`config.mk`:
```
export PLATFORM = asap7
export DESIGN_NAME = bcd_serial_adder
export DESIGN_NICKNAME = d
export VERILOG_FILES = /design/src/rtl/bcd_serial_adder_pkg.sv /design/src/rtl/bcd_digit_add.sv /design/src/rtl/bcd_serial_adder.sv
export SDC_FILE = /design/constraint.sdc
export NUM_CORES = 1
export LEC_CHECK = 0
export BUFFER_PORTS_ARGS = -buffer_cell BUFx2_ASAP7_75t_R
export CAP_MARGIN = 20
export CORE_UTILIZATION = 40
export CORNER = WC
export DETAILED_ROUTE_END_ITERATION = 6
export GPL_TIMING_DRIVEN = 0
export HOLD_SLACK_MARGIN = 10.0
export PLACE_DENSITY = 0.57
export SETUP_SLACK_MARGIN = 2.0
export SLEW_MARGIN = 25
export SYNTH_ARGS = -nofsm -noshare
export SYNTH_HDL_FRONTEND = slang
export SYNTH_SLANG_ARGS = --single-unit
```
`constraint.sdc`:
```
# times in ps, capacitances in fF
create_clock -name clk -period 1720 [get_ports clk]
set_input_delay 86 -clock clk [delete_from_list [all_inputs] [get_ports clk]]
set_output_delay 86 -clock clk [all_outputs]
set_load 10 [all_outputs]
```
`src/rtl/bcd_serial_adder_pkg.sv`:
```
// Shared constants for the digit-serial BCD adder: FSM encodings and BCD digit limits.
package bcd_serial_adder_pkg;

  localparam logic [1:0] ST_IDLE = 2'd0;
  localparam logic [1:0] ST_RUN  = 2'd1;
  localparam logic [1:0] ST_DONE = 2'd2;

  localparam logic [3:0] BCD_MAX  = 4'd9;
  localparam logic [3:0] BCD_CORR = 4'd6;

  function automatic logic nibble_bad(input logic [3:0] n);
    return n > BCD_MAX;
  endfunction

endpackage

```
`src/rtl/bcd_digit_add.sv`:
```
// One-digit BCD adder with decimal correction; flags any non-BCD input nibble.
module bcd_digit_add
  import bcd_serial_adder_pkg::*;
(
  input  logic [3:0] a_d,
  input  logic [3:0] b_d,
  input  logic       c_in,
  output logic [3:0] s_d,
  output logic       c_out,
  output logic       bad
);

  logic [4:0] z;
  logic [3:0] z_corr;

  // Only the low nibble of z + 6 matters, so the correction is done mod 16.
  always_comb begin
    z      = 5'(a_d) + 5'(b_d) + 5'(c_in);
    z_corr = z[3:0] + BCD_CORR;
    s_d    = z[3:0];
    c_out  = 1'b0;
    if (z > 5'(BCD_MAX)) begin
      s_d   = z_corr;
      c_out = 1'b1;
    end
    bad = nibble_bad(a_d) | nibble_bad(b_d);
  end

endmodule

```
`src/rtl/bcd_serial_adder.sv`:
```
// Digit-serial multi-digit BCD adder: one digit per clock, least significant digit first.
module bcd_serial_adder
  import bcd_serial_adder_pkg::*;
#(
  parameter int unsigned DIGITS = 4
) (
  input  logic                clk,
  input  logic                resetn,
  input  logic                start,
  input  logic [4*DIGITS-1:0] a,
  input  logic [4*DIGITS-1:0] b,
  input  logic                cin,
  output logic                busy,
  output logic                done,
  output logic [4*DIGITS-1:0] sum,
  output logic                cout,
  output logic                invalid
);

  localparam int unsigned W  = 4 * DIGITS;
  localparam int unsigned CW = $clog2(DIGITS + 1);

  logic [1:0]    state_q,   state_d;
  logic [CW-1:0] cnt_q,     cnt_d;
  logic [W-1:0]  a_sh_q,    a_sh_d;
  logic [W-1:0]  b_sh_q,    b_sh_d;
  logic [W-1:0]  res_sh_q,  res_sh_d;
  logic          carry_q,   carry_d;
  logic          inv_acc_q, inv_acc_d;
  logic          busy_q,    busy_d;
  logic          done_q,    done_d;
  logic [W-1:0]  sum_q,     sum_d;
  logic          cout_q,    cout_d;
  logic          invalid_q, invalid_d;

  logic [3:0]    dig_s;
  logic          dig_c;
  logic          dig_bad;
  logic [W-1:0]  res_next;
  logic          last_digit;

  bcd_digit_add u_digit (
    .a_d   (a_sh_q[3:0]),
    .b_d   (b_sh_q[3:0]),
    .c_in  (carry_q),
    .s_d   (dig_s),
    .c_out (dig_c),
    .bad   (dig_bad)
  );

  // New digit enters at the top; after DIGITS shifts digit 0 sits in the low nibble.
  assign res_next   = W'({dig_s, res_sh_q} >> 4);
  assign last_digit = (cnt_q == CW'(DIGITS - 1));

  always_comb begin
    state_d   = state_q;
    cnt_d     = cnt_q;
    a_sh_d    = a_sh_q;
    b_sh_d    = b_sh_q;
    res_sh_d  = res_sh_q;
    carry_d   = carry_q;
    inv_acc_d = inv_acc_q;
    busy_d    = busy_q;
    done_d    = 1'b0;
    sum_d     = sum_q;
    cout_d    = cout_q;
    invalid_d = invalid_q;

    case (state_q)
      ST_IDLE: begin
        if (start) begin
          a_sh_d    = a;
          b_sh_d    = b;
          carry_d   = cin;
          cnt_d     = '0;
          res_sh_d  = '0;
          inv_acc_d = 1'b0;
          busy_d    = 1'b1;
          state_d   = ST_RUN;
        end
      end
      ST_RUN: begin
        res_sh_d  = res_next;
        a_sh_d    = a_sh_q >> 4;
        b_sh_d    = b_sh_q >> 4;
        carry_d   = dig_c;
        inv_acc_d = inv_acc_q | dig_bad;
        cnt_d     = cnt_q + CW'(1);
        if (last_digit) begin
          sum_d     = res_next;
          cout_d    = dig_c;
          invalid_d = inv_acc_q | dig_bad;
          done_d    = 1'b1;
          state_d   = ST_DONE;
        end
      end
      ST_DONE: begin
        busy_d  = 1'b0;
        state_d = ST_IDLE;
      end
      default: begin
        busy_d  = 1'b0;
        state_d = ST_IDLE;
      end
    endcase
  end

  always_ff @(posedge clk) begin
    if (!resetn) begin
      state_q   <= ST_IDLE;
      cnt_q     <= '0;
      a_sh_q    <= '0;
      b_sh_q    <= '0;
      res_sh_q  <= '0;
      carry_q   <= 1'b0;
      inv_acc_q <= 1'b0;
      busy_q    <= 1'b0;
      done_q    <= 1'b0;
      sum_q     <= '0;
      cout_q    <= 1'b0;
      invalid_q <= 1'b0;
    end else begin
      state_q   <= state_d;
      cnt_q     <= cnt_d;
      a_sh_q    <= a_sh_d;
      b_sh_q    <= b_sh_d;
      res_sh_q  <= res_sh_d;
      carry_q   <= carry_d;
      inv_acc_q <= inv_acc_d;
      busy_q    <= busy_d;
      done_q    <= done_d;
      sum_q     <= sum_d;
      cout_q    <= cout_d;
      invalid_q <= invalid_d;
    end
  end

  assign busy    = busy_q;
  assign done    = done_q;
  assign sum     = sum_q;
  assign cout    = cout_q;
  assign invalid = invalid_q;

endmodule

```
==> results_dict.tcl, run 1 <==
set metrics [dict create \
    seq_area_frac_synth_pct 38.6 \
    grt_pass1_vias 3466 \
    drc_errors 0 \
    gr-total-overflow 0 \
    synth_common_cells "DFFHQNx1, INVx1, BUFx2" \
    cts_setup_buffers 0 \
    row_count 42 \
    finalCriticalPeriod_ps 674 \
    dp_hpwl_um 806 \
    power_frac_comb_pct 20.7 \
    min-delay-start "b[15]" \
    insertion_delay_ps 95 \
    fin_skew_ps 6.94 \
    synth_area_um2 53.6 \
    slew_violations 0 \
    syn_avg_cell_area_um2 0.120 \
    cts_root_buf "BUFx4" \
    area.growth.synth_to_final_pct 15.8 \
    stdcell_area_um2 62.1 \
    final_util_pct 47.6 \
    grtUsageTotal_pct 7.66 \
    die_y_um 13.6 \
    hold_violations 0 \
    htreeDepth 3 \
    cp-end-kind "flop" \
    status "finished clean" \
    place_congestion 0.518 \
    ys_warn_count 1 \
    detail-route-antenna-nets 0 \
    grt_max_degree 14 \
    setup_violations 0 \
    min_path_type "in -> reg" \
    multiInputGateArea_um2 23.3 \
    regToRegStartpoint "b_sh_q[0]" \
    finalPower_uw 88.0 \
    worst_ep_arrival_time_ps 766 \
    ys_types 29 \
    ff_latch_area_um2 20.7 \
    worst-path-max-fanout 6 \
    drt_iter0_markers 138 \
    ir_drop_uv 509 \
    fin_cells 604 \
    critical_path_class "reg -> reg" \
    swShare_pct 28.2 \
    power_leakage_uw 0.835 \
    relSlewSlack_pct 32.5 \
    grt_pass1_wl_mm 1.72 \
    cts_made_buffers 9 \
    core-area_um2 130 \
    synth.top_cell.area_share_pct 38.6 \
    fillerInstances 755 \
    vias 3783 \
    clk_pin_slew_ps 38 \
    start_util_pct 41.1 \
    cp_slowest_stage_delay_ps 156 \
    clock-sinks 71 \
    die_w_um 13.6 \
    synth_nets 485 \
    max_freq_ghz 1.48 \
    critPathLaunch "b_sh_q[0]" \
    die-area_um2 184 \
    place_area_um2 60.0 \
    p_clk_share_pct 31.3 \
    placedCellCount 585 \
    drt_wl_total_mm 1.10 \
    cts_tree "built" \
    post-route-period-util_pct 39.2 \
    rsz0062_at_grt "false" \
    intPower_uw 62.3 \
    maxCapViolCount 0 \
    clock_path_buffers 2 \
    switching_power_uw 24.8 \
    cpMaxStageDelayCell "FAx1" \
    syn_inst 446 \
    cts_resized 0 \
    ys_top_cells_by_area "DFFHQNx1, OA211x2, BUFx2" \
    synth-main-ff-cell "DFFHQNx1" \
    io_pins 56 \
    cp-start-kind "flop" \
    ctsHoldBuffers 0 \
    tns_ps 0 \
    diodes 0 \
    wire_per_inst_um 1.81 \
    required_ps 1812 \
    io_buffers 55 \
    nets 554 \
    yosysTopAreaCell "DFFHQNx1" \
    synth-seq-cells 71 \
    viasPerCell 6.26 \
    power.density_mw_per_mm2 1420 \
    firstDrtPassIters 2 \
    share_seq_of_total_power_pct 48.1 \
    drive_gt1_share_pct 44.8 \
    path_cells "INVx1 -> FAx1 -> MAJx2 -> MAJx2 -> FAx1 -> NOR2x1 -> OR4x1 -> AND4x1 -> OA211x2 -> BUFx6f" \
    synth-async-reset-ratio_pct 0 \
    synth_most_common_cell "DFFHQNx1" \
    worst_pin_slew_ps 216 \
]
[through the flow]
stage	hold slack, ps	worst slack [ps]
global placement	102	1033
CTS	47.0	1018
global route	42.6	1009
finish	49.3	1046
detailed placement	102	1031
floorplan	96.1	1108
[flip-flops by register name, summed over array words and instances (netlist names), 2 cells and up]
name,flops
b_sh_q,16
res_sh_q,12
sum,16
state_q,2
cnt_q,3
a_sh_q,16
[critical path: cells and delay by family, from the launching register on]
kind,cells,cell delay [ps]
fa+ha+maj,4,308
simple gates,3,163
flops,1,91
buf+inv,2,58
compound gates,1,53
[metal layers]
metal / up-vias / wire (um) / GRT usage [%]
M1: 1578 / - / -
M2: 2004 / 458 / 17.2
M3: 169 / 509 / 14.8
M4: 32 / 98 / 3.19
M5: 0 / 29 / 2.25
M6: 0 / 0 / 0
M7: - / 0 / 0
[layout by cell type (no fill, tap or decap), types with 3 or more instances in the layout]
master and instances:
AND2x2 23, OA211x2 44, AO32x1 19, FAx1 3, AND4x1 3, AO21x1 30, DFFHQNx1 71, OA21x2 6
NAND2x1 44, BUFx2 121, OR4x1 7, AND3x1 29, BUFx6f 12, NOR2x1 3, INVx1 69, BUFx4 9
[worst paths after layout]
check / depth (start not counted) / slack [ps] / end
min reg2reg: 2 / 102 / sum[15]
max: 10 / 1046 / sum[14]
max reg2reg: 10 / 1046 / sum[14]
min: 3 / 49 / b_sh_q[15]
[layout make-up]
type	count	area share (%)
plain buffers	76	10.4
repair buffers	58	6.81
multi-input cells	228	37.6
well taps	84	3.95
flip-flops and latches	71	33.4
inverters	71	5.05
clock buffers	11	2.14
clock inverters	5	0.752
[power by group through the flow]
| stage | Combinational (uW) | Clock [uW] | Sequential (uW) |
|---|---|---|---|
| after global placement | 17.6 | 0 | 43.8 |
| after CTS | 17.8 | 28.0 | 42.3 |
| after detailed placement | 17.7 | 0 | 43.8 |
| final | 18.2 | 27.5 | 42.3 |
| after global routing | 19.2 | 29.2 | 42.4 |
| after floorplan | 14.5 | 0 | 43.7 |
[kinds of logic (layout without fill, tap and decap cells)]
kind of cell	after synthesis	in the layout	share of synthesized area, %
buffers and inverters	147	221	17.9
AND/OR/NAND/NOR	114	114	19.0
AO/OA/AOI/OAI	105	105	21.7
flip-flops	71	71	38.6
adder cells (fa/ha/maj)	5	5	1.63
XOR/XNOR	4	4	1.22
No activity file was read; power rests on OpenSTA's default activity.
==> run 2, diff against run 1 <==
- clock period: 1720 -> 690 ps (I/O delays scaled with it)
==> run 2 against run 1 <==
  * Non-clock buffer count increased by 9
  * Global-route usage about the same
  * Utilization increased by 0.51 points
  * Die area unchanged
  * Clock-buffer cell count unchanged
==> results_dict.tcl, run 2 (synthesis gave the netlist of run 1 again) <==
set metrics [dict create \
    status "finished clean" \
    place_congestion 0.518 \
    dp_hpwl_um 806 \
    post-route-period-util_pct 84.4 \
    io_buffers 55 \
    viasPerCell 6.27 \
    final_common_cell "BUFx2" \
    cp_slowest_stage_delay_ps 91 \
    worst_pin_slew_ps 115 \
    cp-start-kind "flop" \
    cp-end-kind "flop" \
    die_w_um 13.6 \
    drt_wl_total_mm 1.10 \
    htreeDepth 3 \
    firstDrtPassIters 3 \
    grt_max_degree 14 \
    final_cell_mix "BUFx2, DFFHQNx1, INVx1" \
    cts_made_buffers 9 \
    path_cells "INVx1 -> FAx1 -> MAJx2 -> MAJx2 -> FAx1 -> BUFx2 -> NOR2x1 -> OR4x1 -> AND4x1 -> OA211x2 -> BUFx6f" \
    start_util_pct 41.1 \
    rsz0062_at_grt "false" \
    ir_drop_uv 1260 \
    gr-total-overflow 0 \
    drc_errors 0 \
    grtUsageTotal_pct 7.70 \
    drive_gt1_share_pct 45.7 \
    hold_violations 0 \
    wire_per_inst_um 1.80 \
    cts_root_buf "BUFx4" \
    drt_iter0_markers 119 \
    fin_skew_ps 6.84 \
    maxCapViolCount 0 \
    clk_pin_slew_ps 36 \
    cts_tree "built" \
    core-area_um2 130 \
    slew_violations 0 \
    worst_ep_arrival_time_ps 674 \
    detail-route-antenna-nets 0 \
    insertion_delay_ps 94 \
    required_ps 782 \
    placedCellCount 585 \
    grt_pass1_wl_mm 1.74 \
    cpMaxStageDelayCell "DFFHQNx1" \
    clock_path_buffers 2 \
    grt_pass1_vias 3506 \
    use_m4_pct 3.10 \
    finalCriticalPeriod_ps 582 \
    max_freq_ghz 1.72 \
    min_path_type "in -> reg" \
    diodes 0 \
    die-area_um2 184 \
    tns_ps 0 \
    grt_busiest_layer "M2" \
    fin_cells 613 \
    row_count 42 \
    grtUsagem3_pct 15.0 \
    vias 3843 \
    die_y_um 13.6 \
    io_pins 56 \
    area.growth.synth_to_final_pct 17.1 \
    nets 563 \
    relSlewSlack_pct 64.2 \
    critical_path_class "reg -> reg" \
    worst-path-max-fanout 9 \
    setup_violations 0 \
    power.density_mw_per_mm2 3480 \
    power_leakage_uw 0.844 \
    clock-sinks 71 \
    m2_usage_pct 17.3 \
]
==> run 2: changes by cell type in the layout (fill, tap and decap cells not counted) <==
cell and delta:
BUFx2 +8, BUFx3 +1
==> run 2: critical path, delay by kind of cell (launching register included) <==
kind,cells,cell delay (ps)
compound gates,1,53
simple gates,3,131
buf+inv,3,116
flops,1,91
fa+ha+maj,4,189
==> run 2: layout make-up <==
cell class              count  area [um^2]
plain buffers              76         6.43
clock buffers              11         1.33
clock inverters             5        0.467
fillers                   746         67.7
inverters                  71         3.13
multi-input cells         228         23.3
flip-flops and latches     71         20.7
well taps                  84         2.45
repair buffers             67         4.90
==> run 2: worst paths after layout <==
| kind | startpoint | to | slack [ps] | cells past startpoint |
|---|---|---|---|---|
| max | b_sh_q[0] | sum[14] | 108 | 11 |
| min | resetn | busy | 21 | 3 |
| max reg2reg | b_sh_q[0] | sum[14] | 108 | 11 |
| min reg2reg | inv_acc_q | inv_acc_q | 103 | 2 |
==> run 2: where the power goes <==
part / internal [uW] / total (uW) / switching (uW)
logic: 23.1 / 45.1 / 21.4
registers: 102 / 105 / 3.34
clock network: 31.2 / 68.2 / 37.0
total: 156 / 218 / 61.7
==> run 2: what timing repair did <==
item	CTS	global route
hold endpoints to repair	9	0
hold buffers	9	0
pin swaps	1	1
setup buffers	1	2
resized for setup	0	0
setup endpoints to repair	2	2
==> run 2: metal layers <==
layer	vias up	wire, um
M1	1596	-
M2	2052	466
M3	162	517
M4	33	85
M5	0	31
M6	0	0
M7	-	0
==> run 2: through the flow <==
stage               hold slack [ps]  area [um^2]  total power [uW]  util (%)  setup WS, ps
floorplan                      72.5         53.6               144         -          77.6
global placement                102         60.0               152      46.0          3.02
detailed placement              102         60.0               152      46.0          1.12
CTS                            17.1         62.6               219      48.0          3.76
global route                   14.3         62.7               226      48.1          83.2
finish                         21.4         62.7               218      48.1           108
==> run 3, diff against run 2 <==
- clock period: 690 -> 550 ps (I/O delays scaled with it)
==> run 3 against run 2 <==
  * Utilization grew 0.64 points
  * Via count shrank 0.16%
  * Non-clock buffer count grew 7
  * Register-to-register slack lost 100 ps
==> results_dict.tcl, run 3 (synthesis gave the netlist of run 1 again) <==
set metrics [dict create \
    status "finished clean" \
    drt_iter0_markers 91 \
    cts_made_buffers 9 \
    cts_root_buf "BUFx4" \
    row_count 42 \
    viasPerCell 6.19 \
    cp-end-kind "flop" \
    io_buffers 55 \
    critPathLaunch "a_sh_q[0]" \
    regToRegStartpoint "a_sh_q[0]" \
    firstDrtPassIters 4 \
    worst-path-max-fanout 3 \
    r2r_slack_ps 8 \
    core-area_um2 130 \
    slew_violations 0 \
    drc_errors 0 \
    power.density_mw_per_mm2 4530 \
    post-route-period-util_pct 98.5 \
    clk_pin_slew_ps 35 \
    m2_usage_pct 16.7 \
    grt_pass1_wl_mm 1.77 \
    finalCriticalPeriod_ps 542 \
    fin_ws_ps 8.11 \
    htreeDepth 3 \
    diodes 0 \
    min_path_type "in -> reg" \
    drt_wl_total_mm 1.11 \
    worst_r2r_endpoint "res_sh_q[14]" \
    final_cell_mix "BUFx2, DFFHQNx1, INVx1" \
    cpMaxStageDelayCell "DFFHQNx1" \
    die_w_um 13.6 \
    final_common_cell "BUFx2" \
    detail-route-antenna-nets 0 \
    die_y_um 13.6 \
    critical_path_class "reg -> reg" \
    gr-total-overflow 0 \
    area.growth.synth_to_final_pct 18.6 \
    cts_tree "built" \
    setup_violations 0 \
    use_m4_pct 2.94 \
    pre_cts_ws_ps -152 \
    power_leakage_uw 0.853 \
    maxCapViolCount 0 \
    hold_violations 0 \
    grt_max_degree 13 \
    grtUsageTotal_pct 7.78 \
    finalPower_uw 288 \
    nets 570 \
    start_util_pct 41.1 \
    io_pins 56 \
    cp-start-kind "flop" \
    rsz0062_at_grt "true" \
    relSlewSlack_pct 66.2 \
    max_freq_ghz 1.85 \
    worst_ep_arrival_time_ps 619 \
    grt_pass1_vias 3717 \
    clock-sinks 71 \
    path_cells "INVx2 -> FAx1 -> MAJx2 -> MAJx2 -> FAx1 -> BUFx3 -> NOR2x2 -> OR4x1 -> AND4x1 -> AO32x1 -> BUFx3" \
    reg2regPathDepth 11 \
    clock_path_buffers 2 \
    grt_busiest_layer "M2" \
    wire_per_inst_um 1.79 \
    dp_hpwl_um 805 \
    required_ps 627 \
    drive_gt1_share_pct 47.0 \
    insertion_delay_ps 94 \
    die-area_um2 184 \
    ir_drop_uv 1480 \
    fin_skew_ps 7.13 \
    cp_slowest_stage_delay_ps 90 \
    worst_pin_slew_ps 108 \
    vias 3837 \
    setup.worst_path.end "res_sh_q[14]" \
    grtUsagem3_pct 15.4 \
    place_congestion 0.530 \
]
[run 3: cell types whose count changed in the layout (fill, tap and decap cells not counted), sizes merged]
cell  before  now
INV       76   74
BUF      154  163
[run 3: repair_timing]
item                                   CTS  global route
gates cloned                             0             0
endpoints found under the hold margin    9             0
setup buffers                            8             4
setup endpoints to repair                8             5
hold buffers                            10             0
pin swaps                                4            11
resized for setup                        3             6
[run 3: worst min path at each step]
| stage | startpoint | end | slack (ps) | depth (start not counted) |
|---|---|---|---|---|
| after floorplan | start | busy | 65 | 2 |
| after global placement | b[14] | b_sh_q[14] | 96 | 3 |
| after detailed placement | b[12] | b_sh_q[12] | 96 | 3 |
| after CTS | a[13] | a_sh_q[13] | 15 | 4 |
| after global routing | a[13] | a_sh_q[13] | 11 | 4 |
| final | b[14] | b_sh_q[14] | 19 | 4 |
[run 3: layout make-up]
class / instances / area (um^2)
well taps: 84 / 2.45
clock buffers: 13 / 1.75
fillers: 756 / 66.9
inverters: 71 / 3.18
flip-flops and latches: 71 / 20.7
repair buffers: 77 / 5.76
multi-input cells: 228 / 23.4
plain buffers: 73 / 6.09
clock inverters: 3 / 0.248
[run 3: power breakdown]
part	internal (uW)	switching [uW]
logic	32.9	28.2
clock network	49.2	44.8
registers	127	4.18
total	210	77.2
[run 3: through the flow]
stage          util (%)  hold WS (ps)  instance area [um^2]  std cells  TNS (ps)
2_1_floorplan         -          65.5                  53.6        446      -197
3_3_place_gp       46.0          96.2                  60.1        585      -589
3_5_place_dp       46.0          96.5                  60.1        585      -742
4_1_cts            48.7          15.3                  63.5        619         0
5_1_grt            48.7          11.4                  63.6        620     -22.4
6_report           48.7          19.3                  63.6        620         0
[run 3: critical path, delay by kind of cell, from the launching register on]
kind            cells  cell delay (ps)
flops               1               90
compound gates      1               40
simple gates        3               96
fa+ha+maj           4              207
buf+inv             3               92
[run 3: layer usage]
metal / vias up / wire, um
M7: - / 0
M6: 0 / 0
M5: 0 / 41
M4: 39 / 78
M3: 135 / 527
M2: 2054 / 459
M1: 1609 / -
